**src/rtl/fetch_sequencer.sv**
```systemverilog
// Fetch/execute sequencer: PC, IR and FETCH/EXEC1/EXEC2/HALT state; optional SEQ_SINGLE_STEP_EN single-step.
// Latency: 2 or 3 cycles per instruction; all outputs registered (halted decodes the state register).
// Backpressure: none; run=0 halts at the next instruction boundary.
module fetch_sequencer #(
  parameter int PC_W = 12
) (
  input  logic            clk,
  input  logic            reset_n,
  input  logic            run,
  input  logic            step,
  input  logic [15:0]     ram_q,
  input  logic [PC_W-1:0] reg_target,
  input  logic [PC_W-1:0] ret_addr,
  input  logic            sm_extra,
  input  logic            stop,
  input  logic            pc_sload,
  input  logic            pc_cnt_en,
  input  logic [1:0]      jump_sel,
  output logic [1:0]      state,
  output logic [15:0]     instruction,
  output logic [PC_W-1:0] pc,
  output logic            halted,
  output logic [15:0]     retired
);

  typedef enum logic [1:0] {
    S_FETCH = 2'b00,
    S_EXEC1 = 2'b10,
    S_EXEC2 = 2'b01,
    S_HALT  = 2'b11
  } state_t;

  state_t          r_state;
  state_t          w_state_nxt;
  logic [PC_W-1:0] r_pc;
  logic [PC_W-1:0] w_pc_nxt;
  logic [PC_W-1:0] w_jump_tgt;
  logic            w_jump_vld;
  logic [15:0]     r_ir;
  logic [15:0]     r_retired;
  logic            w_done;
  logic            w_ir_load;
  logic            w_step_accept;
  logic            w_step_go;

`ifdef SEQ_SINGLE_STEP_EN
  logic r_step_latch;

  assign w_step_accept = (r_state == S_HALT) && !run && step;
  assign w_step_go     = r_step_latch;

  always_ff @(posedge clk or negedge reset_n) begin
    if (!reset_n)
      r_step_latch <= 1'b0;
    else if (w_step_accept)
      r_step_latch <= 1'b1;
    else if (w_done)
      r_step_latch <= 1'b0;
  end
`else
  logic w_unused_step;

  assign w_unused_step = step;
  assign w_step_accept = 1'b0;
  assign w_step_go     = 1'b0;
`endif

  // Reserved select (11) leaves the PC where it is instead of falling through to increment.
  always_comb begin
    w_jump_tgt = r_pc;
    w_jump_vld = 1'b1;
    case (jump_sel)
      2'b00:   w_jump_tgt = reg_target;
      2'b01:   w_jump_tgt = r_ir[PC_W-1:0];
      2'b10:   w_jump_tgt = ret_addr;
      default: w_jump_vld = 1'b0;
    endcase
  end

  always_comb begin
    w_pc_nxt = r_pc;
    if (r_state != S_HALT && !stop) begin
      if (pc_sload) begin
        if (w_jump_vld)
          w_pc_nxt = w_jump_tgt;
      end else if (pc_cnt_en) begin
        w_pc_nxt = r_pc + 1'b1;
      end
    end
  end

  always_comb begin
    w_state_nxt = r_state;
    w_done      = 1'b0;
    w_ir_load   = 1'b0;
    case (r_state)
      S_HALT: begin
        if (run || w_step_accept)
          w_state_nxt = S_FETCH;
      end
      S_FETCH: begin
        w_ir_load   = 1'b1;
        w_state_nxt = (run || w_step_go) ? S_EXEC1 : S_HALT;
      end
      S_EXEC1: begin
        if (stop) begin
          w_done      = 1'b1;
          w_state_nxt = S_HALT;
        end else if (sm_extra) begin
          w_state_nxt = S_EXEC2;
        end else begin
          w_done      = 1'b1;
          w_state_nxt = w_step_go ? S_HALT : S_FETCH;
        end
      end
      default: begin
        w_done      = 1'b1;
        w_state_nxt = (stop || w_step_go) ? S_HALT : S_FETCH;
      end
    endcase
  end

  always_ff @(posedge clk or negedge reset_n) begin
    if (!reset_n) begin
      r_state   <= S_HALT;
      r_pc      <= '0;
      r_ir      <= '0;
      r_retired <= '0;
    end else begin
      r_state <= w_state_nxt;
      r_pc    <= w_pc_nxt;
      if (w_ir_load)
        r_ir <= ram_q;
      if (w_done)
        r_retired <= r_retired + 16'd1;
    end
  end

  assign state       = r_state;
  assign instruction = r_ir;
  assign pc          = r_pc;
  assign halted      = (r_state == S_HALT);
  assign retired     = r_retired;

endmodule
```
**config.mk**
```make
export PLATFORM = asap7
export DESIGN_NAME = fetch_sequencer
export DESIGN_NICKNAME = d
export VERILOG_FILES = /design/src/rtl/fetch_sequencer.sv
export SDC_FILE = /design/constraint.sdc
export NUM_CORES = 1
export LEC_CHECK = 0
export BUFFER_PORTS_ARGS = -buffer_cell BUFx2_ASAP7_75t_R
export CORE_MARGIN = 1
export CORE_UTILIZATION = 45
export CORNER = WC
export CTS_CLUSTER_DIAMETER = 5
export DETAILED_ROUTE_END_ITERATION = 6
export HOLD_SLACK_MARGIN = 15.0
export PLACE_DENSITY = 0.71
export SETUP_SLACK_MARGIN = 15.0
export SYNTH_ARGS = -nofsm -noshare
export SYNTH_HDL_FRONTEND = slang
export SYNTH_SLANG_ARGS = --single-unit
```
**constraint.sdc**
```tcl
# times in ps, capacitances in fF
create_clock -name clk -period 1030 [get_ports clk]
set_input_delay 51.5 -clock clk [delete_from_list [all_inputs] [get_ports clk]]
set_output_delay 51.5 -clock clk [all_outputs]
set_load 5 [all_outputs]
```
==> impl_metrics.tcl, run 1 <==
set metrics [dict create \
    n_antenna_cell 0 \
    place_area_um2 53.8 \
    start_util_pct 46.1 \
    yosysSeqAreaShare_pct 39.4 \
    max_freq_ghz 2.04 \
    track_usage_pct 8.56 \
    syn_area_um2 44.2 \
    critical_path_arrival_ps 556 \
    synthTopCellsByArea "DFFASRHQNx1 39%, AO21x1 6.5%, NAND2x1 6.5%, INVx1 6.0%, NOR2x1 5.9%" \
    slowest_delay_ps 141 \
    stdcell_area_um2 57.1 \
    ant_nets 0 \
    utilization_pct 59.5 \
    clock-root-buffer "BUFx2" \
    clock_path_buffers 2 \
    pwr_density_cell_nw_per_um2 4790 \
    tns_ps 0 \
    crit_path_start_kind "flop" \
    drt_iter0_drc 95 \
    postCtsSetupRepairBufs 0 \
    ioPinCount 97 \
    die_y_um 11.9 \
    fill_cells 541 \
    ir_worst_vdd_v 0.00153 \
    nets 553 \
    r2r-start "pc[4]" \
    grt_overflow 0 \
    vias_per_cell 6.22 \
    finalSetupViolCount 0 \
    critPathSlowestCell "DFFASRHQNx1" \
    synthTopCellsByCount "61 x INVx1, 46 x DFFASRHQNx1, 33 x AO21x1, 33 x NAND2x1, 30 x NOR2x1" \
    clock_sinks 46 \
    grt_pass1_vias 3442 \
    synth_seq_cells 46 \
    synthCells 339 \
    path_class "reg -> reg" \
    maxCapViolCount 0 \
    drv_slew 0 \
    route.vias.total 3585 \
    finalCritPeriodShare_pct 47.5 \
    clk_pin_slew_ps 67 \
    worst_pin_slew_ps 221 \
    worstHoldPathType "in -> async" \
    cts_tree "built" \
    numPortBuffers 95 \
    synth.avg_cell_area_um2 0.130 \
    finalHoldViolations 0 \
    die_x_um 11.9 \
    ys_types 34 \
    cp_num_cells 5 \
    synth.most_common_cell "INVx1" \
    area_delta_synth_final_pct 29.1 \
    final_cells 576 \
    critPathMostFrequentCell "OR5x1" \
    skew_ps 9.82 \
    required_ps 1097 \
    maxSlewHeadroom_pct 30.9 \
    worstPathCellList "OR4x1, OR5x1, OR5x1, OAI21x1, AO22x2" \
    p_leak_nw 514 \
    setup_ws_ps 541 \
    post_drt_wl_per_cell_um 1.65 \
    wl_um 950 \
    hpwl_um 722 \
    clock_latency_ps 85 \
    drcViolationCount 0 \
    synth-warning-count 1 \
    firstDrtPassIters 4 \
    r2r-end "pc[10]" \
    core_area_um2 96.1 \
    cp.buffers_inverters 0 \
    finalCriticalPeriod_ps 489 \
    synth_ff_type "DFFASRHQNx1" \
    crit_fanout 7 \
    rows 36 \
    grt_start_max_net_pins 33 \
    startpoint "pc[4]" \
    globalplace.congestion 0.521 \
    dp_cells 533 \
    yosysTopAreaCellShare_pct 39.4 \
    die-area_um2 142 \
    reg2reg_depth 5 \
    drive_gt1_share_pct 39.5 \
    critPathCaptureType "flop" \
    total_power_mw 0.273 \
    synthArstFlopShare_pct 100 \
    cts_made_buffers 5 \
    synth_largest_area_cell "DFFASRHQNx1" \
    status "finished clean" \
    rrSetupSlack_ps 541 \
    rsz0062_at_grt "false" \
    cts_max_level 2 \
    fin_hold_ws_ps 28.0 \
    dpl_worst_slack_ps 537 \
    grt_first_pass_wirelength_um 1560 \
    cp_top_family "simple AND/OR/NAND/NOR gates" \
]
[state kept, by name, indices dropped and copies added, names as in the netlist]
register / cells
retired: 16
state: 2
pc: 12
instruction: 16
[metal layers]
layer,routed length [µm],up-vias,global-route usage [%]
M7,0,-,0
M6,0,0,0
M5,79,0,4.34
M4,82,72,2.66
M3,445,224,16.8
M2,342,1883,18.4
M1,-,1406,-
[how the worst max path moves through the flow]
stage,endpoint,slack (ps)
floorplan,pc[10],570
global placement,pc[9],541
detailed placement,pc[2],537
CTS,pc[10],541
global route,pc[10],526
finish,pc[10],541
[placed cells by master (no fill, tap or decap), types with 7 or more instances in the layout]
cell type / n
AO21x1: 33
OA21x2: 7
NOR2x1: 30
XNOR2x2: 12
INVx1: 61
TIEHIx1: 46
OA211x2: 17
BUFx2: 137
NAND2x1: 33
OR3x1: 10
DFFASRHQNx1: 46
[where the power goes]
part	total, mW	internal, mW	switching [mW]
Clock	0.0220	0.00812	0.0139
Sequential	0.0931	0.0711	0.0219
Combinational	0.158	0.0650	0.0929
[repair_timing]
item                      4_1_cts  5_1_grt
hold endpoints to repair       38        0
hold buffers                   35        0
resized for setup               0        0
[cell type report]
class                   count  area [µm²]  share of cell area (%)
multi-input cells         206        22.0                    38.6
flip-flops and latches     46        17.4                    30.5
repair buffers            132        9.62                    16.8
inverters                  66        3.15                    5.51
well taps                  72        2.10                    3.68
tie cells                  46        2.01                    3.52
clock buffers               6       0.569                   0.996
clock inverters             2       0.190                   0.332
[tightest hold or removal path, cell delays in order]
cell	delay [ps]
BUFx2	19
BUFx2	27
BUFx2	75
[cells by family (layout without fill, tap and decap cells)]
logic type | after synthesis | after routing | share of synthesized area, %
and+or+nand+nor | 106 | 106 | 22.2
buffers and inverters | 86 | 206 | 10.7
xor gates and xnor gates | 12 | 12 | 4.35
DFF | 46 | 46 | 39.4
other | 1 | 46 | 0.0989
AOI/OAI and AO/OA | 88 | 88 | 23.3
Power figures use the tool's default switching activity.
==> run 2: changes to the inputs <==
==> constraint.sdc (replaced) <==
# times in ps, capacitances in fF
create_clock -name clk -period 510 [get_ports clk]
set_input_delay 25.5 -clock clk [delete_from_list [all_inputs] [get_ports clk]]
set_output_delay 25.5 -clock clk [all_outputs]
set_load 5 [all_outputs]
==> run 2 against run 1 <==
  * Sequential share of layout area shrank 1.1 points
  * Sequential power grew 98%
  * Non-clock buffer count grew 29
  * Via count grew 3.6%
  * Setup slack lost 490 ps
  * Critical path type unchanged
==> impl_metrics.tcl, run 2 (synthesis results as in run 1) <==
set metrics [dict create \
    globalplace.congestion 0.534 \
    final_cells 605 \
    post_drt_wl_per_cell_um 1.61 \
    firstDrtPassIters 4 \
    clk_pin_slew_ps 67 \
    hold_buffers 58 \
    dp_cells 537 \
    finalCritPeriodShare_pct 89.6 \
    maxCapViolCount 0 \
    cp_num_cells 5 \
    crit_fanout 7 \
    multi_input_area_um2 22.0 \
    vias_per_cell 6.14 \
    grt_start_max_net_pins 33 \
    layout_commonest_cell "BUFx2" \
    path_class "reg -> reg" \
    cp_top_family "simple AND/OR/NAND/NOR gates" \
    track_usage_pct 8.73 \
    numPortBuffers 95 \
    hpwl_um 708 \
    stdcell_area_um2 59.3 \
    area_delta_synth_final_pct 34.1 \
    cts_resized 0 \
    start_util_pct 46.1 \
    die-area_um2 142 \
    postCtsSetupRepairBufs 0 \
    ir_worst_vdd_v 0.00335 \
    fill_cells 537 \
    die_x_um 11.9 \
    r2r-end "pc[10]" \
    finalSetupViolCount 0 \
    wl_m4_um 89 \
    sw_frac_of_total_pct 45.7 \
    seq_power_share_pct 31.9 \
    clock_path_buffers 2 \
    rsz0062_at_grt "false" \
    ioPinCount 97 \
    rrSetupSlack_ps 53 \
    max_freq_ghz 2.19 \
    grt_pass1_vias 3571 \
    slowest_delay_ps 115 \
    n_antenna_cell 0 \
    grt_first_pass_wirelength_um 1590 \
    status "finished clean" \
    core_area_um2 96.1 \
    clock_latency_ps 84 \
    pwr_density_cell_nw_per_um2 9750 \
    worstPathCellList "OR4x1, OR5x1, OR5x1, OAI21x1, AO22x2" \
    skew_ps 8.28 \
    wl_m2_um 342 \
    mostFrequentLayoutCells "164 x BUFx2, 61 x INVx1, 46 x DFFASRHQNx1, 46 x TIEHIx1" \
    route.vias.total 3713 \
    clock-root-buffer "BUFx2" \
    p_switching_mw 0.264 \
    cp.buffers_inverters 0 \
    worst_pin_slew_ps 223 \
    drive_gt1_share_pct 42.8 \
    finalCriticalPeriod_ps 457 \
    rows 36 \
    reg2reg_depth 5 \
    p_int_mw 0.313 \
    drt_iter0_drc 81 \
    nets 582 \
    required_ps 577 \
    pwr-share-clk_pct 8.2 \
    cts_max_level 2 \
    wl_um 977 \
    critPathSlowestCell "DFFASRHQNx1" \
    crit_path_start_kind "flop" \
    grt_overflow 0 \
    die_y_um 11.9 \
    tns_ps 0 \
    drv_slew 0 \
    worstHoldPathType "in -> async" \
    clock_sinks 46 \
    ant_nets 0 \
    r2r-start "pc[5]" \
    critPathCaptureType "flop" \
    place_area_um2 54.1 \
    cts_tree "built" \
    dpl_worst_slack_ps 57.3 \
    cts_made_buffers 5 \
    maxSlewHeadroom_pct 30.4 \
    regArea_um2 17.4 \
    drcViolationCount 0 \
    p_comb_share_pct 59.9 \
    critical_path_arrival_ps 524 \
    critPathMostFrequentCell "OR5x1" \
    p_leak_nw 547 \
    m3_length_um 460 \
    setup_ws_ps 53.3 \
    finalHoldViolations 0 \
]
## run 2: changes by cell type in the layout (fill, tap and decap cells not counted)
cell / previous run / this run
BUFx8: 0 / 1
INVx5: 1 / 0
BUFx2: 137 / 164
BUFx3: 0 / 2
## run 2: layout make-up
class | count | area share [%]
multi-input combinational | 206 | 37.1
sequential | 46 | 29.4
timing repair buffer | 161 | 19.8
inverter | 66 | 5.31
tap | 72 | 3.54
tie | 46 | 3.39
clock buffer | 7 | 1.25
clock inverter | 1 | 0.147
## run 2: through the flow
| stage | hold WS, ps | power, mW | utilization, % |
|---|---|---|---|
| after floorplan | -17.3 | 0.439 | - |
| after global placement | 61.7 | 0.505 | 56.3 |
| after detailed placement | 62.0 | 0.508 | 56.3 |
| after CTS | 15.7 | 0.579 | 61.6 |
| after global routing | 16.3 | 0.601 | 61.8 |
| final | 19.1 | 0.578 | 61.8 |
## run 2: layer usage
metal  vias up  part of all wire, %  track usage (%)
M3         216                   47             17.1
M6           0                    0                0
M4          72                  9.1             2.66
M2        1961                   35             18.6
M5           0                  8.7             4.64
M1        1464                    -                -
M7           -                    0                0
## run 2: how the worst max path moves through the flow
stage / start / end / slack [ps]
finish: pc[5] / pc[10] / 53
global route: pc[5] / pc[10] / 43
global placement: pc[5] / pc[10] / 62
detailed placement: pc[5] / pc[10] / 57
CTS: pc[5] / pc[10] / 54
floorplan: pc[4] / pc[10] / 50
## run 2: worst register-to-register path: cells and delay by family, from the launching register on
family | cells | stage delay, ps
flops | 1 | 115
compound gates | 2 | 52
simple gates | 3 | 273
## run 2: power by group through the flow
stage	combinational (mW)	clock, mW	sequential (mW)
2_1_floorplan	0.258	0	0.180
3_3_place_gp	0.319	0	0.186
3_5_place_dp	0.321	0	0.187
4_1_cts	0.346	0.0485	0.185
5_1_grt	0.362	0.0506	0.188
6_report	0.346	0.0477	0.184
